This design was run with modified .lib files in place of the original ASAP7 PDK's. Gate delays, capacitances and power were changed (see the excerpt below), so these are not the results of the original ASAP7. The PDK's .lef, .gds and wire RC files are unchanged.

### src/rtl/fht_input_loader.sv
// fht_input_loader: streams signed ADC samples into the 4-bank FHT core
// write port, pulses the core start once a full frame is loaded, then waits
// for the core ready to fall and rise again before opening the next frame.
// Build option FHT_LOADER_BITREV_EN: samples are written in bit-reversed
// index order (core sees bit-reversed input); undefined gives natural order.
module fht_input_loader #(
  parameter int unsigned DW    = 16,
  parameter int unsigned N_BIT = 10,
  parameter int unsigned A_BIT = 8
) (
  input  logic                 iCLK,
  input  logic                 iRESET,
  input  logic                 iVALID,
  input  logic signed [DW-1:0] iDATA,
  output logic                 oREADY,
  input  logic                 iABORT,
  input  logic                 iFHT_RDY,
  output logic signed [DW-1:0] oDATA,
  output logic [A_BIT-1:0]     oADDR_WR,
  output logic                 oWE_0,
  output logic                 oWE_1,
  output logic                 oWE_2,
  output logic                 oWE_3,
  output logic                 oSTART,
  output logic                 oBUSY,
  output logic                 oFRAME_DONE,
  output logic [7:0]           oFRAME_CNT
);

  localparam int unsigned NB = 4;
  localparam int unsigned BW = 2;
  localparam int unsigned CW = 8;

  typedef enum logic [2:0] {
    S_IDLE    = 3'd0,
    S_LOAD    = 3'd1,
    S_START   = 3'd2,
    S_WAIT_LO = 3'd3,
    S_WAIT_HI = 3'd4
  } state_t;

  state_t           state_q, state_d;
  logic [N_BIT-1:0] cnt_q, cnt_d;
  logic [DW-1:0]    data_q, data_d;
  logic [A_BIT-1:0] addr_q, addr_d;
  logic [NB-1:0]    we_q, we_d;
  logic             start_q, start_d;
  logic             ready_q, ready_d;
  logic             busy_q, busy_d;
  logic             done_q, done_d;
  logic [CW-1:0]    fcnt_q, fcnt_d;

  logic             accept;
  logic [N_BIT-1:0] idx;
  logic [BW-1:0]    bank;

`ifdef FHT_LOADER_BITREV_EN
  // Reverse the sample counter so the core receives bit-reversed order.
  function automatic logic [N_BIT-1:0] bit_rev(input logic [N_BIT-1:0] v);
    logic [N_BIT-1:0] r;
    r = '0;
    for (int unsigned i = 0; i < N_BIT; i++) begin
      r[i] = v[N_BIT-1-i];
    end
    return r;
  endfunction

  assign idx = bit_rev(cnt_q);
`else
  assign idx = cnt_q;
`endif

  // Top two index bits pick the bank, the rest is the in-bank address.
  assign bank   = idx[N_BIT-1 -: BW];
  assign accept = iVALID & ready_q;

  // Next-state and next-output computation; abort overrides everything.
  always_comb begin
    state_d = state_q;
    cnt_d   = cnt_q;
    data_d  = data_q;
    addr_d  = addr_q;
    we_d    = '0;
    start_d = 1'b0;
    done_d  = 1'b0;
    fcnt_d  = fcnt_q;

    case (state_q)
      S_IDLE: begin
        if (iFHT_RDY) begin
          state_d = S_LOAD;
        end
      end
      S_LOAD: begin
        if (accept) begin
          we_d   = NB'(1) << bank;
          addr_d = idx[A_BIT-1:0];
          data_d = iDATA;
          cnt_d  = cnt_q + N_BIT'(1);
          if (cnt_q == '1) begin
            state_d = S_START;
          end
        end
      end
      S_START: begin
        start_d = 1'b1;
        state_d = S_WAIT_LO;
      end
      S_WAIT_LO: begin
        if (!iFHT_RDY) begin
          state_d = S_WAIT_HI;
        end
      end
      S_WAIT_HI: begin
        if (iFHT_RDY) begin
          done_d  = 1'b1;
          fcnt_d  = fcnt_q + CW'(1);
          state_d = S_LOAD;
        end
      end
      default: begin
        state_d = S_IDLE;
      end
    endcase

    if (iABORT) begin
      state_d = S_IDLE;
      cnt_d   = '0;
      data_d  = data_q;
      addr_d  = addr_q;
      we_d    = '0;
      start_d = 1'b0;
      done_d  = 1'b0;
      fcnt_d  = fcnt_q;
    end

    // Decoded from the next state so the flops track the state exactly.
    ready_d = (state_d == S_LOAD);
    busy_d  = (state_d != S_IDLE);
  end

  // State and output registers with asynchronous active-low reset.
  always_ff @(posedge iCLK or negedge iRESET) begin
    if (!iRESET) begin
      state_q <= S_IDLE;
      cnt_q   <= '0;
      data_q  <= '0;
      addr_q  <= '0;
      we_q    <= '0;
      start_q <= 1'b0;
      ready_q <= 1'b0;
      busy_q  <= 1'b0;
      done_q  <= 1'b0;
      fcnt_q  <= '0;
    end else begin
      state_q <= state_d;
      cnt_q   <= cnt_d;
      data_q  <= data_d;
      addr_q  <= addr_d;
      we_q    <= we_d;
      start_q <= start_d;
      ready_q <= ready_d;
      busy_q  <= busy_d;
      done_q  <= done_d;
      fcnt_q  <= fcnt_d;
    end
  end

  assign oREADY      = ready_q;
  assign oDATA       = data_q;
  assign oADDR_WR    = addr_q;
  assign oWE_0       = we_q[0];
  assign oWE_1       = we_q[1];
  assign oWE_2       = we_q[2];
  assign oWE_3       = we_q[3];
  assign oSTART      = start_q;
  assign oBUSY       = busy_q;
  assign oFRAME_DONE = done_q;
  assign oFRAME_CNT  = fcnt_q;

endmodule
### config.mk
export PLATFORM = asap7
export DESIGN_NAME = fht_input_loader
export DESIGN_NICKNAME = d
export VERILOG_FILES = /design/src/rtl/fht_input_loader.sv
export SDC_FILE = /design/constraint.sdc
export NUM_CORES = 1
export LEC_CHECK = 0
export BUFFER_PORTS_ARGS = -buffer_cell BUFx2_ASAP7_75t_R
export CORE_UTILIZATION = 48
export CORNER = TC
export DETAILED_ROUTE_END_ITERATION = 10
export GPL_TIMING_DRIVEN = 0
export PLACE_DENSITY = 0.8
export SYNTH_ARGS = -nofsm -noshare
export SYNTH_HDL_FRONTEND = slang
export SYNTH_SLANG_ARGS = --single-unit
export TC_NLDM_LIB_FILES = /design/modified/asap7sc7p5t_AO_RVT_TT_nldm_211120.lib /design/modified/asap7sc7p5t_INVBUF_RVT_TT_nldm_220122.lib /design/modified/asap7sc7p5t_OA_RVT_TT_nldm_211120.lib /design/modified/asap7sc7p5t_SIMPLE_RVT_TT_nldm_211120.lib /design/modified/asap7sc7p5t_SEQ_RVT_TT_nldm_220123.lib
### constraint.sdc
# times in ps, capacitances in fF
create_clock -name iCLK -period 428 [get_ports iCLK]
set_input_delay 42.8 -clock iCLK [delete_from_list [all_inputs] [get_ports iCLK]]
set_output_delay 42.8 -clock iCLK [all_outputs]
set_load 5 [all_outputs]
### asap7_excerpts/config.mk
# From asap7/config.mk (excerpt)
# A value set with ?= is a default, which the design's own settings replace.
export DONT_USE_CELLS          = *x1p*_ASAP7* *xp*_ASAP7*
export DONT_USE_CELLS          += SDF* ICG*
export MIN_ROUTING_LAYER       ?= M2
export MIN_CLK_ROUTING_LAYER   ?= M4
export MAX_ROUTING_LAYER       ?= M7
### asap7_excerpts/tech.lef
# From asap7/lef/asap7_tech_1x_201209.lef (excerpt)
LAYER M1
  TYPE ROUTING ;
  DIRECTION VERTICAL ;
  PITCH 0.036 ;
  WIDTH 0.018 ;
END M1
LAYER M2
  TYPE ROUTING ;
  DIRECTION HORIZONTAL ;
  WIDTH 0.018 ;
  PITCH 0.045 0.036 ;
END M2
LAYER M3
  TYPE ROUTING ;
  DIRECTION VERTICAL ;
  PITCH 0.036 ;
  WIDTH 0.018 ;
END M3
LAYER M4
  TYPE ROUTING ;
  DIRECTION HORIZONTAL ;
  PITCH 0.048 ;
  WIDTH 0.024 ;
END M4
LAYER M5
  TYPE ROUTING ;
  DIRECTION VERTICAL ;
  PITCH 0.048 ;
  WIDTH 0.024 ;
END M5
LAYER M6
  TYPE ROUTING ;
  DIRECTION HORIZONTAL ;
  PITCH 0.064 ;
  WIDTH 0.032 ;
END M6
LAYER M7
  TYPE ROUTING ;
  DIRECTION VERTICAL ;
  PITCH 0.064 ;
  WIDTH 0.032 ;
  TYPE ROUTING ;
  DIRECTION VERTICAL ;
END M7
# From asap7/lef/asap7sc7p5t_28_R_1x_220121a.lef (excerpt)
SITE asap7sc7p5t
  CLASS CORE ;
  SIZE 0.054 BY 0.270 ;
END asap7sc7p5t
### asap7_excerpts/setRC.tcl
# From asap7/setRC.tcl (excerpt)
# Resistance in kohm and capacitance in fF, per um of wire. Final timing uses extracted values instead.
set_layer_rc -layer M2 -resistance 4.62311E-02 -capacitance 1.84542E-01
set_layer_rc -layer M3 -resistance 3.63251E-02 -capacitance 1.53955E-01
set_layer_rc -layer M4 -resistance 2.03083E-02 -capacitance 1.89434E-01
set_layer_rc -layer M5 -resistance 1.93005E-02 -capacitance 1.71593E-01
set_layer_rc -layer M6 -resistance 1.18619E-02 -capacitance 1.76146E-01
set_layer_rc -layer M7 -resistance 1.25311E-02 -capacitance 1.47030E-01
set_wire_rc -signal -resistance 3.23151E-02 -capacitance 1.73323E-01
set_wire_rc -clock -resistance 5.13971E-02 -capacitance 1.44549E-01
### asap7_excerpts/modified/cells.lib
/* Modified .lib (not the original ASAP7 values) */
/* Excerpt of the modified library that the flow read. Cells: for some kinds of gate, the type with
   the most total area after synthesis of run 1. It also covers part of the worst setup path after
   synthesis of run 1. Some of that path's arcs have their delay table, with only the index points
   near the path's slews and loads. Further tables are examples, with their first few index points
   only. All files have the units and conditions of the first. Everything else is left out. */
/* /design/modified/asap7sc7p5t_AO_RVT_TT_nldm_211120.lib (modified) */
library (asap7sc7p5t_AO_RVT_TT_nldm_211120) {
  delay_model : table_lookup;
  capacitive_load_unit (1,ff);
  leakage_power_unit : "1pW";
  time_unit : "1ps";
  voltage_unit : "1V";
  nom_voltage : 0.7;
  lu_table_template (delay_template_7x7_x1) {
    variable_1 : input_net_transition;
    variable_2 : total_output_net_capacitance;
  }
  cell (AOI21x1_ASAP7_75t_R) {
    area : 0.11664;
    leakage_power () {
      value : 53.3228;
    }
    pin (Y) {
      direction : output;
      function : "(!A1 * !B) + (!A2 * !B)";
      timing () {
        related_pin : "A2";
        timing_sense : negative_unate;
        timing_type : combinational;
        cell_rise (delay_template_7x7_x1) {
          index_1 ("10, 20, 40");
          index_2 ("0.72, 1.44, 2.88");
          values ( \
            "8.25354, 10.287, 14.2687", \
            "10.0226, 12.1905, 16.2002", \
            "12.5502, 15.1628, 19.7655" \
          );
        }
      }
    }
    pin (A1) {
      direction : input;
      capacitance : 1.29052;
    }
    pin (A2) {
      direction : input;
      capacitance : 1.11742;
    }
    pin (B) {
      direction : input;
      capacitance : 1.31587;
    }
  }
}
/* /design/modified/asap7sc7p5t_INVBUF_RVT_TT_nldm_220122.lib (modified) */
library (asap7sc7p5t_INVBUF_RVT_TT_nldm_211120) {
  lu_table_template (delay_template_7x7_x1) {
    variable_1 : input_net_transition;
    variable_2 : total_output_net_capacitance;
  }
  cell (BUFx2_ASAP7_75t_R) {
    area : 0.0729;
    leakage_power () {
      value : 57.2989;
    }
    pin (Y) {
      direction : output;
      function : "A";
    }
    pin (A) {
      direction : input;
      capacitance : 0.721277;
    }
  }
  cell (BUFx3_ASAP7_75t_R) {
    area : 0.08748;
    pin (Y) {
      direction : output;
      function : "A";
      timing () {
        related_pin : "A";
        timing_sense : positive_unate;
        timing_type : combinational;
        cell_fall (delay_template_7x7_x1) {
          index_1 ("10, 20");
          index_2 ("2.88, 5.76, 11.52");
          values ( \
            "15.4248, 18.2427, 23.2472", \
            "18.1773, 20.9796, 25.8571" \
          );
        }
      }
    }
    pin (A) {
      direction : input;
      capacitance : 0.849947;
    }
  }
  cell (INVx1_ASAP7_75t_R) {
    area : 0.04374;
    leakage_power () {
      value : 25.5794;
    }
    pin (Y) {
      direction : output;
      function : "!A";
      timing () {
        related_pin : "A";
        timing_sense : negative_unate;
        timing_type : combinational;
        cell_fall (delay_template_7x7_x1) {
          index_1 ("20, 40, 80");
          index_2 ("0.72, 1.44");
          values ( \
            "7.7817, 10.2982", \
            "10.2171, 13.7234", \
            "13.3653, 18.2628" \
          );
        }
      }
    }
    pin (A) {
      direction : input;
      capacitance : 0.638526;
    }
  }
}
/* /design/modified/asap7sc7p5t_OA_RVT_TT_nldm_211120.lib (modified) */
library (asap7sc7p5t_OA_RVT_TT_nldm_211120) {
  lu_table_template (delay_template_7x7_x1) {
    variable_1 : input_net_transition;
    variable_2 : total_output_net_capacitance;
  }
  power_lut_template (power_template_7x7_x1) {
    variable_1 : input_transition_time;
    variable_2 : total_output_net_capacitance;
  }
  cell (OA21x2_ASAP7_75t_R) {
    area : 0.10206;
    leakage_power () {
      value : 113.806;
    }
    pin (Y) {
      direction : output;
      function : "(A1 * B) + (A2 * B)";
      timing () {
        related_pin : "A1";
        timing_sense : positive_unate;
        timing_type : combinational;
        cell_rise (delay_template_7x7_x1) {
          index_1 ("5, 10");
          index_2 ("1.44, 2.88, 5.76");
          values ( \
            "14.5141, 17.0518, 21.4563", \
            "15.5606, 18.0966, 22.4957" \
          );
        }
      }
      internal_power () {
        related_pin : "B";
        when : "(!A1 * A2)";
        rise_power (power_template_7x7_x1) {
          index_1 ("5, 10, 20");
          index_2 ("1.44, 2.88, 5.76");
          values ( \
            "0.276328, 0.289681, 0.303229", \
            "0.270437, 0.283387, 0.297282", \
            "0.263779, 0.269775, 0.284865" \
          );
        }
      }
    }
    pin (A1) {
      direction : input;
      capacitance : 0.637887;
    }
    pin (A2) {
      direction : input;
      capacitance : 0.672625;
    }
    pin (B) {
      direction : input;
      capacitance : 0.658552;
    }
  }
}
/* /design/modified/asap7sc7p5t_SIMPLE_RVT_TT_nldm_211120.lib (modified) */
library (asap7sc7p5t_SIMPLE_RVT_TT_nldm_211120) {
  lu_table_template (delay_template_7x7_x1) {
    variable_1 : input_net_transition;
    variable_2 : total_output_net_capacitance;
  }
  power_lut_template (power_template_7x7_x1) {
    variable_1 : input_transition_time;
    variable_2 : total_output_net_capacitance;
  }
  cell (AND3x1_ASAP7_75t_R) {
    area : 0.08748;
    leakage_power () {
      value : 44.3344;
    }
    pin (Y) {
      direction : output;
      function : "(A * B * C)";
      timing () {
        related_pin : "A";
        timing_sense : positive_unate;
        timing_type : combinational;
        cell_rise (delay_template_7x7_x1) {
          index_1 ("5, 10");
          index_2 ("0.72, 1.44");
          values ( \
            "15.1132, 17.7231", \
            "16.0073, 18.6498" \
          );
        }
      }
    }
    pin (A) {
      direction : input;
      capacitance : 0.55437;
    }
    pin (B) {
      direction : input;
      capacitance : 0.519834;
    }
    pin (C) {
      direction : input;
      capacitance : 0.519153;
    }
  }
  cell (NAND3x1_ASAP7_75t_R) {
    area : 0.16038;
    leakage_power () {
      value : 45.6245;
    }
    pin (Y) {
      direction : output;
      function : "(!A) + (!B) + (!C)";
      timing () {
        related_pin : "A";
        timing_sense : negative_unate;
        timing_type : combinational;
        cell_rise (delay_template_7x7_x1) {
          index_1 ("5, 10");
          index_2 ("0.72, 1.44, 2.88");
          values ( \
            "6.80376, 9.0384, 13.2056", \
            "7.95081, 10.1982, 14.3768" \
          );
        }
      }
    }
    pin (A) {
      direction : input;
      capacitance : 1.17716;
    }
    pin (B) {
      direction : input;
      capacitance : 1.1469;
    }
    pin (C) {
      direction : input;
      capacitance : 1.09928;
    }
  }
  cell (NOR2x1_ASAP7_75t_R) {
    area : 0.08748;
    leakage_power () {
      value : 68.1121;
    }
    pin (Y) {
      direction : output;
      function : "(!A * !B)";
      timing () {
        related_pin : "A";
        timing_sense : negative_unate;
        timing_type : combinational;
        cell_rise (delay_template_7x7_x1) {
          index_1 ("5, 10, 20");
          index_2 ("0.72, 1.44, 2.88");
          values ( \
            "8.35653, 10.8827, 15.8593", \
            "9.71036, 12.2565, 17.2589", \
            "11.8598, 14.693, 19.7223" \
          );
        }
      }
    }
    pin (A) {
      direction : input;
      capacitance : 0.961306;
    }
    pin (B) {
      direction : input;
      capacitance : 0.976493;
    }
  }
  cell (OR3x1_ASAP7_75t_R) {
    area : 0.08748;
    leakage_power () {
      value : 83.9685;
    }
    pin (Y) {
      direction : output;
      function : "(A) + (B) + (C)";
      internal_power () {
        related_pin : "C";
        rise_power (power_template_7x7_x1) {
          index_1 ("5, 10");
          index_2 ("0.72, 1.44, 2.88");
          values ( \
            "0.0975644, 0.101646, 0.105168", \
            "0.0939672, 0.0979733, 0.102134" \
          );
        }
      }
    }
    pin (A) {
      direction : input;
      capacitance : 0.603339;
    }
    pin (B) {
      direction : input;
      capacitance : 0.564123;
    }
    pin (C) {
      direction : input;
      capacitance : 0.564415;
    }
  }
  cell (OR5x1_ASAP7_75t_R) {
    area : 0.11664;
    pin (Y) {
      direction : output;
      function : "(A) + (B) + (C) + (D) + (E)";
      timing () {
        related_pin : "C";
        timing_sense : positive_unate;
        timing_type : combinational;
        cell_fall (delay_template_7x7_x1) {
          index_1 ("5, 10, 20");
          index_2 ("0.72, 1.44, 2.88");
          values ( \
            "35.2885, 39.0116, 44.9558", \
            "36.188, 39.8966, 45.8582", \
            "37.8527, 41.573, 47.5409" \
          );
        }
      }
    }
    pin (A) {
      direction : input;
      capacitance : 0.526994;
    }
    pin (B) {
      direction : input;
      capacitance : 0.47906;
    }
    pin (C) {
      direction : input;
      capacitance : 0.477366;
    }
    pin (D) {
      direction : input;
      capacitance : 0.478009;
    }
    pin (E) {
      direction : input;
      capacitance : 0.516063;
    }
  }
  cell (TIEHIx1_ASAP7_75t_R) {
    area : 0.04374;
    leakage_power () {
      value : 0.455953;
    }
    pin (H) {
      direction : output;
      function : "1";
    }
  }
  cell (XNOR2x2_ASAP7_75t_R) {
    area : 0.16038;
    leakage_power () {
      value : 130.095;
    }
    pin (Y) {
      direction : output;
      function : "(A * B) + (!A * !B)";
      timing () {
        related_pin : "A";
        timing_sense : positive_unate;
        timing_type : combinational;
        when : "B";
        cell_rise (delay_template_7x7_x1) {
          index_1 ("5, 10");
          index_2 ("1.44, 2.88");
          values ( \
            "15.6409, 18.2805", \
            "16.4655, 19.1048" \
          );
        }
      }
    }
    pin (A) {
      direction : input;
      capacitance : 1.32281;
    }
    pin (B) {
      direction : input;
      capacitance : 1.27887;
    }
  }
}
/* /design/modified/asap7sc7p5t_SEQ_RVT_TT_nldm_220123.lib (modified) */
library (asap7sc7p5t_SEQ_RVT_TT_nldm_220123) {
  lu_table_template (delay_template_7x7) {
    variable_1 : input_net_transition;
    variable_2 : total_output_net_capacitance;
  }
  power_lut_template (passive_power_template_7x1) {
    variable_1 : input_transition_time;
  }
  cell (DFFASRHQNx1_ASAP7_75t_R) {
    area : 0.37908;
    leakage_power () {
      value : 124.079;
    }
    pin (QN) {
      direction : output;
      function : "IQN";
      timing () {
        related_pin : "CLK";
        timing_sense : non_unate;
        timing_type : rising_edge;
        cell_rise (delay_template_7x7) {
          index_1 ("5, 10");
          index_2 ("2.88, 5.76");
          values ( \
            "48.1012, 58.5404", \
            "49.3805, 59.8204" \
          );
        }
      }
    }
    pin (CLK) {
      direction : input;
      capacitance : 0.638801;
      internal_power () {
        when : "(!D * !RESETN * !SETN * !QN)";
        rise_power (passive_power_template_7x1) {
          index_1 ("5, 10, 20");
          values ( \
            "0.395181, 0.39088, 0.383657" \
          );
        }
      }
    }
    pin (D) {
      direction : input;
      capacitance : 0.775117;
    }
    pin (RESETN) {
      direction : input;
      capacitance : 1.02091;
    }
    pin (SETN) {
      direction : input;
      capacitance : 1.48964;
    }
    ff (IQN,IQNN) {
      clear : "!SETN";
      clocked_on : "CLK";
      next_state : "!D";
      preset : "!RESETN";
    }
  }
}
The following results are with the modified .lib, not the original.
# After elaboration in Yosys (flattened, before gate mapping)
# Index checks and enable logic that the tools add are counted.
[op_classes] n_addsub=2 eq_ne=6 shifts=1 n_mux=17 bitwise=2 reduce_logical=8
[op_table] operator="$mux W10" n=3
[op_table] operator="$mux W3" n=5
[op_table] operator="$mux W4" n=3
[op_table] operator="$pmux W3 S4" n=1
[op_table] operator="$add A10 B1 Y10 const B" n=1
[op_table] operator="$eq A10 B10 Y1 const B" n=1
[op_table] operator="$add A8 B1 Y8 const B" n=1
[op_table] operator="$eq A3 B1 Y1 const B" n=2
[op_table] operator="$eq A3 B2 Y1 const B" n=2
[op_table] operator="$reduce_and A3 Y1" n=2
[op_table] operator="$mux W1" n=5
[op_table] operator="$reduce_bool A2 Y1" n=2
[op_table] operator="$shl A1 B2 Y4 const A" n=1
[op_table] operator="$eq A3 B3 Y1 const B" n=1
[op_table] operator="$logic_not A3 Y1" n=1
[op_table] operator="$reduce_bool A3 Y1" n=1
[op_table] operator="$reduce_and A2 Y1" n=1
[op_table] operator="$reduce_or A2 Y1" n=1
[op_table] operator="$and A1 B1 Y1" n=1
[op_table] operator="$not A1 Y1" n=1
[totals] ff_bits=53 output_inout_bits=40 wordCells=46

# Longest topological paths before layout
# Gate-level depths: netlist of run 1.
[logic_depth] depth_word=6 ltp_mapped=7 mapped_depth_nobuf=4

# Least setup slack after synthesis of run 1
# No wires, ideal clock.
[synth_path] kind="reg-to-reg" startpoint="register state_q[2]" endpoint="register cnt_q[8]" setup_ps=15.6 t_arrival_ps=181.1 required_ps=412.4 path_slack_ps=231.3 stages_incl_launch_ff=7 path_buffers=2 path_cell_list="DFFASRHQNx1 -> INVx1 -> OR5x1 -> BUFx3 -> BUFx3 -> OR3x1 -> AOI21x1"
[synth_between] elab_chain_cells=3
[synth_rtl] item="start, declared" line_no="42" rtl="state_t state_q, state_d;"
[synth_rtl] item="start signal, assigned" line_no="156" rtl="state_q <= state_d;"
[synth_rtl] item="$eq A3 B1 Y1" line_no="88" rtl="case (state_q)"
[synth_rtl] item="$reduce_bool A2 Y1 (no line)"
[synth_rtl] item="$reduce_and A2 Y1 (no line)"
[synth_rtl] item="end signal, assigned" line_no="157" rtl="cnt_q <= cnt_d;"
[synth_rtl] item="end, declared" line_no="43" rtl="logic [N_BIT-1:0] cnt_q, cnt_d;"
# Every way passes these cells.
# A chain may end at the register's enable or synchronous reset.

# Worst setup path after layout of run 1
# Same ends and word-level chain as after synthesis.

# Cells and area after synthesis of run 1, for the excerpt's cell types
[synth_cells_by_type] cell="DFFASRHQNx1" n=53 area_um2=20.091
[synth_cells_by_type] cell="OA21x2" n=26 area_um2=2.654
[synth_cells_by_type] cell="OR3x1" n=27 area_um2=2.362
[synth_cells_by_type] cell="INVx1" n=51 area_um2=2.231
[synth_cells_by_type] cell="XNOR2x2" n=7 area_um2=1.123
[synth_cells_by_type] cell="AND3x1" n=8 area_um2=0.700
[synth_cells_by_type] cell="AOI21x1" n=6 area_um2=0.700
[synth_cells_by_type] cell="NOR2x1" n=8 area_um2=0.700
[synth_cells_by_type] cell="BUFx2" n=7 area_um2=0.510
[synth_cells_by_type] cell="OR5x1" n=4 area_um2=0.467
[synth_cells_by_type] cell="BUFx3" n=4 area_um2=0.350
[synth_cells_by_type] cell="NAND3x1" n=1 area_um2=0.160
[synth_cells_by_type] cell="TIEHIx1" n=1 area_um2=0.044
[synth_cells_by_type] cell="other types (14)" n=45 area_um2=5.045
[synth_cells_by_type] cell="all cells" n=248 area_um2=37.135

# Slew, load and delay along the worst setup path after synthesis of run 1
# No wires, ideal clock.
[synth_path_start] kind="reg-to-reg" launch_clk_at_ps=0.0
[synth_path_arcs] cell="DFFASRHQNx1" arc="CLK->QN" edges="rise->rise" input_slew_ps=0.0 load_fF=5.03 cell_delay_ps=54.6 t_out_ps=54.6
[synth_path_arcs] cell="INVx1" arc="A->Y" edges="rise->fall" input_slew_ps=42.3 load_fF=1.41 cell_delay_ps=13.9 t_out_ps=68.5
[synth_path_arcs] cell="OR5x1" arc="C->Y" edges="fall->fall" input_slew_ps=15.2 load_fF=0.85 cell_delay_ps=37.7 t_out_ps=106.2
[synth_path_arcs] cell="BUFx3" arc="A->Y" edges="fall->fall" input_slew_ps=14.1 load_fF=5.69 cell_delay_ps=19.3 t_out_ps=125.5
[synth_path_arcs] cell="BUFx3" arc="A->Y" edges="fall->fall" input_slew_ps=13.0 load_fF=7.24 cell_delay_ps=20.3 t_out_ps=145.8
[synth_path_arcs] cell="OR3x1" arc="C->Y" edges="fall->fall" input_slew_ps=15.5 load_fF=1.12 cell_delay_ps=26.4 t_out_ps=172.3
[synth_path_arcs] cell="AOI21x1" arc="A2->Y" edges="fall->rise" input_slew_ps=12.3 load_fF=0.78 cell_delay_ps=8.8 t_out_ps=181.1
[synth_path_end] t_arrival_ps=181.1 required_ps=412.4 path_slack_ps=231.3

The following results are with the modified .lib, not the original.
==> results.toml, run 1 <==
[detailed_routing]
ant_nets = 0
vias_per_cell = 6.118
wl_m4_um = 72
wire_per_inst_um = 1.567
drcViolationCount = 0
routed.top_layer = "M5"
via_count = 2643
wl_m3_um = 336
firstDrtPassIters = 3
wl_m2_um = 227
drt_iter0_drc = 73
wl_um = 677

[critical_path]
required_ps = 464
critical_path.max_fanout = 10
worst_ep_arrival_time_ps = 254
r2r-start = "state_q[2]"
ff2ff_path_depth = 6
critical_path_class = "reg -> reg"
critPathCaptureType = "flip-flop"
r2r-end = "cnt_q[8]"
reg2reg_slack_ps = 211
cp-start-kind = "flip-flop"

[clocking]
clkLatencyLatePin_ps = 49
cts_root_buf = "BUFx2"
clk_pin_slew_ps = 46
cts_tree = "done"
cts_resized = 0
cts_setup_buffers = 0
cts_buffers = 5
hold_buffers = 0
htreeDepth = 2
clock-sinks = 53
clockBufferDepth = 2

[power_and_ir_drop]
leakagePower_nw = 16.70
p_int_uw = 396.5
peakVddDrop_uv = 3552
combPwrFrac_pct = 33.9
net-switching-power_uw = 174.6
powerDensity_nw_per_um2 = 12170
switching_share_pct = 30.57
p_seq_share_pct = 41.0
p_clk_share_pct = 25.1

[logic_synthesis]
synth_seq_cells = 53
synthSimpleGateAreaFrac_pct = 18.18
netlist_area_um2 = 37.14
synth-compound-area-share_pct = 15.31
syn_inst = 248
synth_warnings = 1
avgSynthCellArea_um2 = 0.1497
yosys.area_share.adder_pct = 0
async_reset_ff_share_pct = 100.0
ys_types = 27
synth_comb_area_leader = "simple AND/OR/NAND/NOR gates"
synthXorXnorAreaFrac_pct = 3.494
seq_area_frac_synth_pct = 54.10
ys.flop_type = "DFFASRHQNx1"

[final_layout]
multi_input_area_um2 = 13.73
drive_gt1_share_pct = 35.05
synthToLayoutAreaGrowth_pct = 26.38
seqCellArea_um2 = 20.09
nNetsFinal = 388
n_antenna_cell = 0
stdcell_area_um2 = 46.93
n_fill_cell = 399

[floorplan]
die_x_um = 10.80
core_area_um2 = 75.58
num_rows = 32
die_area_um2 = 116.5
die_h_um = 10.80
pin_count = 61
start_util_pct = 49.13

[worst_hold_path]
hold_class = "in -> reg"
holdPathEnd = "oFRAME_DONE"
hp-start = "iFHT_RDY"
whs_path_depth = 2

[outcome]
status = "finished clean"

[placement]
gp_congestion = 0.5520
dpl.hpwl_um = 499.2
placedInstanceArea_um2 = 45.65
port_buffers = 60

[global_route]
grt_pass1_vias = 2476
grt_start_max_net_pins = 54
track_usage_pct = 7.438
grt_pass1_wl_um = 1115
grt_overflow = 0

[timing]
slew_viol_final = 0
finalHoldViolCount = 0
final.min_clock_period_ps = 217.1
maxSlewHeadroom_pct = 24.82
setup_viol = 0
skew_ps = 6.204
setup-tns-final_ps = 0
min_period_over_period_pct = 50.71
rsz0062_at_grt = "no"
clock.fmax_mhz = 4607
worstMarginPinSlew_ps = 240.6

[run]
maxCapViolations = 0
==> power by group through the flow <==
stage / logic (mW) / clock network, mW / registers, mW
2_1_floorplan: 0.136 / 0 / 0.240
3_3_place_gp: 0.193 / 0 / 0.241
3_5_place_dp: 0.194 / 0 / 0.241
4_1_cts: 0.195 / 0.145 / 0.234
5_1_grt: 0.200 / 0.148 / 0.236
6_report: 0.193 / 0.143 / 0.234
==> state kept, by name (all words and copies together) (netlist names) <==
signal / count
we_q: 4
oSTART: 1
oBUSY: 1
cnt_q: 10
oDATA: 16
oFRAME_CNT: 8
oADDR_WR: 8
oREADY: 1
oFRAME_DONE: 1
state_q: 3
==> through the flow <==
| step | power (mW) | instances | hold WS, ps | setup slack (ps) | util [%] |
|---|---|---|---|---|---|
| floorplan | 0.3757 | 300 | 27.14 | 231.3 | - |
| global placement | 0.4339 | 424 | 49.86 | 220.9 | 60.40 |
| detailed placement | 0.4354 | 424 | 49.84 | 218.7 | 60.40 |
| CTS | 0.5740 | 432 | 11.34 | 212.2 | 62.09 |
| global route | 0.5846 | 432 | 10.49 | 205.2 | 62.09 |
| finish | 0.5711 | 432 | 11.72 | 210.9 | 62.09 |
==> logic make-up (layout without fill, tap and decap cells) <==
family	Yosys count	count (layout)
XOR/XNOR	8	8
flip-flops	53	53
AO/OA/AOI/OAI	51	51
AND/OR/NAND/NOR	71	71
other	1	53
buffers and inverters	64	132
==> cells in the final DEF (no fill, tap or decap), types with 3 or more instances in the layout <==
cell         instances
AND2x2               3
AND3x1               8
AND5x1               5
AO21x1               4
AOI21x1              6
BUFx2               72
BUFx3                4
DFFASRHQNx1         53
INVx1               52
NOR2x1               8
OA211x2              7
OA21x2              26
OAI21x1              6
OR2x2                3
OR3x1               27
OR4x1                8
OR5x1                4
TIEHIx1             53
XNOR2x2              7
==> cell usage after synthesis, types with 4 or more instances <==
master,instances,area [um^2]
AO21x1,4,0.3499
BUFx2,7,0.5103
INVx1,51,2.231
OAI21x1,6,0.6998
OA211x2,7,0.8165
OR3x1,27,2.362
AOI21x1,6,0.6998
OR5x1,4,0.4666
AND5x1,5,0.5832
NOR2x1,8,0.6998
BUFx3,4,0.3499
OA21x2,26,2.654
AND3x1,8,0.6998
XNOR2x2,7,1.123
OR4x1,8,0.8165
DFFASRHQNx1,53,20.09
==> metal layers <==
metal,vias up,GRT usage [%]
M7,-,0
M6,0,0
M5,0,3.074
M4,40,1.996
M3,176,15.03
M2,1423,16.39
M1,1004,-
==> worst max-delay path: stages (launching register included) <==
cell and delay (ps):
DFFASRHQNx1 67, INVx1 16, OR5x1 39, BUFx3 21
BUFx3 22, OR3x1 27, AOI21x1 9
==> how the worst max path moves through the flow <==
stage,from,to,slack (ps),depth (start not counted)
2_1_floorplan,state_q[2],cnt_q[8],231,6
3_3_place_gp,state_q[2],cnt_q[8],221,6
3_5_place_dp,state_q[2],cnt_q[8],219,6
4_1_cts,state_q[0],oDATA[3],212,5
5_1_grt,state_q[0],oDATA[9],205,5
6_report,state_q[2],cnt_q[8],211,6
==> cell type report <==
class                           count  area share [%]
Sequential cell                    53           42.81
Multi-Input combinational cell    130           29.26
Timing Repair Buffer               60           9.320
Tie cell                           53           4.939
Inverter                           52           4.877
Tap cell                           64           3.976
Clock buffer                        7           2.641
Buffer                             12           2.081
Clock inverter                      1         0.09320
(Power assumes the default switching activity.)
==> run 2, diff against run 1 <==
--- a/config.mk
+++ b/config.mk
@@ -5,12 +5,13 @@
 export SDC_FILE = /design/constraint.sdc
 export NUM_CORES = 1
 export LEC_CHECK = 0
+export ABC_AREA = 1
 export BUFFER_PORTS_ARGS = -buffer_cell BUFx2_ASAP7_75t_R
 export CORE_UTILIZATION = 48
 export CORNER = TC
 export DETAILED_ROUTE_END_ITERATION = 10
 export GPL_TIMING_DRIVEN = 0
-export PLACE_DENSITY = 0.8
+export PLACE_DENSITY = 0.82
 export SYNTH_ARGS = -nofsm -noshare
 export SYNTH_HDL_FRONTEND = slang
 export SYNTH_SLANG_ARGS = --single-unit
==> constraint.sdc (replaced) <==
# times in ps, capacitances in fF
create_clock -name iCLK -period 193 [get_ports iCLK]
set_input_delay 19.3 -clock iCLK [delete_from_list [all_inputs] [get_ports iCLK]]
set_output_delay 19.3 -clock iCLK [all_outputs]
set_load 5 [all_outputs]
The following results are with the modified .lib, not the original.
==> results.toml, run 2 <==
[outcome]
status = "finished clean"

[critical_path]
critical_path_class = "reg -> reg"
critPathSlowestCell = "DFFASRHQNx1"
worst_ep_arrival_time_ps = 223
r2r-start = "state_q[0]"
crit_path_max_incr_delay_ps = 64
worst_path_most_repeated_cell = "AND3x4"
cp_num_buf_inv = 3
cp-start-kind = "flip-flop"
reg2reg_slack_ps = 6
cp-startpoint = "state_q[0]"
critPathTopFamily = "flip-flops"
critPathCaptureType = "flip-flop"
required_ps = 228
crit_chain = "INVx2, AND3x4, AND3x4, BUFx12f, BUFx6f, AO21x2"
critical_path.max_fanout = 10

[final_layout]
nNetsFinal = 433
layout_commonest_cell = "BUFx2"
drive_gt1_share_pct = 37.29
final_cells = 477
synthToLayoutAreaGrowth_pct = 30.70
largest_register_ffs = 16
n_antenna_cell = 0
layout_common_cells = "100 x BUFx2, 53 x DFFASRHQNx1, 53 x TIEHIx1"

[clocking]
cts_resized = 0
clockBufferDepth = 2
clock-sinks = 53
htreeDepth = 2
cts_tree = "done"
clkLatencyLatePin_ps = 49
cts_buffers = 5
cts_root_buf = "BUFx2"
clk_pin_slew_ps = 43

[timing]
final.min_clock_period_ps = 187.5
rsz0062_at_grt = "no"
clock.fmax_mhz = 5334
skew_ps = 6.529
finalHoldViolCount = 0
worstMarginPinSlew_ps = 232.2
slew_viol_final = 0
maxSlewHeadroom_pct = 27.42
min_period_over_period_pct = 97.15
setup_viol = 0
setup-tns-final_ps = 0

[logic_synthesis]
seq_area_frac_synth_pct = 52.30
yosys-top-cells-count = "53 x DFFASRHQNx1, 51 x INVx1, 34 x NOR2x1"
ys_types = 29
synth.most_common_cell = "DFFASRHQNx1"
syn_inst = 256
yosys.area.top_type_share_pct = 52.30
synth_top_cell_by_area = "DFFASRHQNx1"
ys.flop_type = "DFFASRHQNx1"
synth_seq_cells = 53
avgSynthCellArea_um2 = 0.1501
synthTopCellsByArea = "DFFASRHQNx1 52%, NOR2x1 7.7%, INVx1 5.8%, AO21x1 4.3%, OAI21x1 3.0%"
async_reset_ff_share_pct = 100.0
netlist_area_um2 = 38.42
synth_warnings = 1

[floorplan]
die_area_um2 = 119.8
die_h_um = 10.95
die_x_um = 10.95
start_util_pct = 49.91
core_area_um2 = 76.98
pin_count = 61
num_rows = 32

[worst_hold_path]
hold_class = "in -> reg"
hp-start = "iVALID"

[global_route]
grt_start_max_net_pins = 54
grt_pass1_wl_um = 1117
track_usage_pct = 7.090
grt_pass1_vias = 2547
grt_overflow = 0

[placement]
dpl.hpwl_um = 485.2
port_buffers = 60
post-place-cells = 432
gp_congestion = 0.5085

[detailed_routing]
vias_per_cell = 5.390
drt_iter0_drc = 32
via_count = 2571
firstDrtPassIters = 3
drcViolationCount = 0
ant_nets = 0
wire_per_inst_um = 1.415
wl_um = 675

[power_and_ir_drop]
p_int_uw = 629.0
peakVddDrop_uv = 5705
net-switching-power_uw = 327.6
powerDensity_nw_per_um2 = 19050
total_power_uw = 956.6
switching_share_pct = 34.25
p_clk_share_pct = 18.0
p_seq_share_pct = 48.2
combPwrFrac_pct = 33.8
leakagePower_nw = 16.63

[run]
maxCapViolations = 0
[run 2: power by group through the flow]
stage               clock (mW)  sequential (mW)  combinational (mW)
CTS                      0.175            0.462               0.322
global route             0.183            0.465               0.335
finish                   0.172            0.461               0.323
floorplan                    0            0.472               0.211
global placement             0            0.474               0.302
detailed placement           0            0.475               0.304
[run 2: cells by family (layout without fill, tap and decap cells)]
family,Yosys count,count (layout),synth area share [%]
xor+xnor,7,7,2.960
other cells,1,53,0.1139
flops,53,53,52.30
buf+inv,64,169,9.677
simple gates,83,83,22.05
compound gates,48,48,12.90
[run 2: path summary, 6_finish.rpt]
check                      cells after the start           to
max                                            6     oDATA[0]
min                                            4      we_q[3]
max reg2reg                                    6     oDATA[0]
min reg2reg                                    1     cnt_q[7]
max in group asynchronous                      1  oFRAME_DONE
min in group asynchronous                      1     cnt_q[5]
[run 2: layout make-up]
| class | instances | area, um^2 |
|---|---|---|
| clock buffer | 5 | 0.3645 |
| sequential | 53 | 20.09 |
| buffer | 6 | 1.050 |
| timing repair buffer | 97 | 7.100 |
| tie | 53 | 2.318 |
| tap | 64 | 1.866 |
| multi-input combinational | 138 | 14.57 |
| clock inverter | 3 | 0.1895 |
| inverter | 58 | 2.668 |
| fill | 402 | 26.77 |
[run 2: metal layers]
metal / GRT usage, % / vias to the layer above / wire length, um
M1: - / 1035 / -
M2: 15.55 / 1377 / 253
M3: 14.58 / 123 / 338
M4: 1.961 / 36 / 50
M5: 2.588 / 0 / 33
M6: 0 / 0 / 0
M7: 0 / - / 0
[run 2: timing repair]
action | CTS | global route
hold buffers | 35 | 0
setup buffers | 0 | 2
endpoints found under the hold margin | 20 | 0
endpoints found under the setup margin | 0 | 10
[run 2: through the flow]
step	cell area, um^2	setup WS [ps]	utilization, %	hold slack (ps)
2_1_floorplan	40.69	22.66	-	3.640
3_3_place_gp	46.93	14.57	60.97	37.54
3_5_place_dp	46.93	11.68	60.97	37.72
4_1_cts	50.04	3.717	65.00	0.008764
5_1_grt	50.21	0.3915	65.23	0.2993
6_report	50.21	5.509	65.23	0.5630
[run 2: worst reg2reg max path, stage by stage (launching register included)]
cell and delay, ps:
DFFASRHQNx1 64, INVx2 13, AND3x4 22, AND3x4 24, BUFx12f 17, BUFx6f 18
AO21x2 16
==> run 3, diff against run 2 <==
--- a/config.mk
+++ b/config.mk
@@ -5,7 +5,6 @@
 export SDC_FILE = /design/constraint.sdc
 export NUM_CORES = 1
 export LEC_CHECK = 0
-export ABC_AREA = 1
 export BUFFER_PORTS_ARGS = -buffer_cell BUFx2_ASAP7_75t_R
 export CORE_UTILIZATION = 48
 export CORNER = TC
The following results are with the modified .lib, not the original.
==> results.toml, run 3 (synthesis results as in run 1) <==
[outcome]
status = "finished with violations"
violations = "negative setup slack"

[final_layout]
layout_common_cells = "90 x BUFx2, 53 x DFFASRHQNx1, 53 x TIEHIx1"
nNetsFinal = 427
n_fill_cell = 339
layout_commonest_cell = "BUFx2"
n_antenna_cell = 0
synthToLayoutAreaGrowth_pct = 34.59
largest_register_ffs = 16
drive_gt1_share_pct = 42.36

[power_and_ir_drop]
total_power_mw = 1.207
leakagePower_nw = 18.82
powerDensity_nw_per_um2 = 24150
peakVddDrop_uv = 8879

[critical_path]
critPathCaptureType = "flip-flop"
critical_path.max_fanout = 6
worst-path-stages = 5
required_ps = 227
cp_num_buf_inv = 2
crit_chain = "BUFx3, OR5x1, BUFx3, OR5x1, XNOR2x1"
critPathTopFamily = "simple AND/OR/NAND/NOR gates"
crit_path_max_incr_delay_ps = 60
critical_path_class = "reg -> reg"
cp-startpoint = "state_q[2]"
reg2reg_slack_ps = -4
cp-start-kind = "flip-flop"
ff2ff_path_depth = 5
worst_ep_arrival_time_ps = 232
critPathSlowestCell = "DFFASRHQNx1"
r2r-end = "oFRAME_CNT[5]"
r2r-start = "state_q[2]"

[worst_hold_path]
whs_path_depth = 4
holdPathEnd = "oSTART"
hold_class = "in -> reg"
hp-start = "iABORT"

[detailed_routing]
ant_nets = 0
vias_per_cell = 6.081
firstDrtPassIters = 3
wire_per_inst_um = 1.572
via_count = 2858
drt_iter0_drc = 73
drcViolationCount = 0
wl_um = 739

[clocking]
cts_root_buf = "BUFx2"
clkLatencyLatePin_ps = 49
cts_buffers = 5
cts_tree = "done"
htreeDepth = 2
clock-sinks = 53
clockBufferDepth = 2
clk_pin_slew_ps = 42

[placement]
port_buffers = 60
dpl.hpwl_um = 501.6
gp_congestion = 0.5201

[floorplan]
pin_count = 61
start_util_pct = 49.13
die_h_um = 10.80
die_x_um = 10.80
num_rows = 32
core_area_um2 = 75.58
die_area_um2 = 116.5

[timing]
whs_ps = 3.500
min_period_over_period_pct = 102.3
maxSlewHeadroom_pct = 24.49
fin_ws_ps = -4.481
worstMarginPinSlew_ps = 241.6
rsz0062_at_grt = "yes"
finalHoldViolCount = 0
final.min_clock_period_ps = 197.5
skew_ps = 5.946
slew_viol_final = 0
clock.fmax_mhz = 5064
setup_viol = 15

[global_route]
grt_pass1_wl_um = 1210
grt_start_max_net_pins = 54
grt_pass1_vias = 2749
track_usage_pct = 7.950
grt_overflow = 0

[run]
maxCapViolations = 0
## run 3: cell count changes in the layout (fill, tap and decap cells not counted), moves of 11 or more
cell | previous run | this run
OA21x2 | 1 | 26
NAND2x1 | 12 | 1
BUFx3 | 3 | 24
OR3x1 | 2 | 27
AO21x1 | 19 | 4
NOR2x1 | 34 | 7
## run 3: layer usage
layer	global-route usage, %	routed length (um)	up-vias
M6	0	0	0
M3	16.95	376	195
M5	2.815	41	0
M1	-	-	1082
M4	1.783	79	46
M7	0	0	-
M2	17.23	242	1535
## run 3: report_power, final
part	switching [mW]	internal, mW	leakage, nW
Sequential	0.0237	0.495	3.71
Combinational	0.234	0.214	14.6
Clock	0.128	0.112	0.470
## run 3: cell type report
class                      instances  area [um^2]  share of cell area, %
tap                               64        1.866                  3.734
buffer                            11       0.9914                  1.984
clock inverter                     1      0.05832                 0.1167
sequential                        53        20.09                  40.20
multi-input combinational        130        13.98                  27.98
inverter                          52        2.304                  4.609
tie                               53        2.318                  4.638
timing repair buffer             100        7.567                  15.14
clock buffer                       6       0.8019                  1.604
## run 3: worst max path at each step
stage | to | slack (ps)
2_1_floorplan | cnt_q[8] | -2
3_3_place_gp | oDATA[7] | -13
3_5_place_dp | cnt_q[8] | -16
4_1_cts | cnt_q[8] | -4
5_1_grt | oFRAME_CNT[5] | -7
6_report | oFRAME_CNT[5] | -4
## run 3: worst min-delay path: cells and delay by family
family                 cells  cell delay [ps]
buffers and inverters      2               27
AND/OR/NAND/NOR            2               22
## run 3: per-stage QoR
step | setup TNS (ps) | area (um^2) | worst slack [ps] | utilization (%) | std cells
finish | -35.50 | 49.98 | -4.481 | 66.13 | 470
global route | -113.7 | 49.98 | -7.195 | 66.13 | 470
CTS | -31.94 | 49.82 | -3.617 | 65.91 | 469
detailed placement | -345.1 | 45.68 | -15.53 | 60.44 | 424
global placement | -277.6 | 45.68 | -13.27 | 60.44 | 424
floorplan | -2.618 | 39.44 | -2.066 | - | 300
## run 3: timing repair
action / in CTS / in global routing
gates resized for setup: 6 / 5
setup buffers: 17 / 2
gates cloned: 2 / 0
hold buffers: 19 / 0
endpoints found under the hold margin: 20 / 0
endpoints found under the setup margin: 35 / 31
pin swaps: 6 / 5
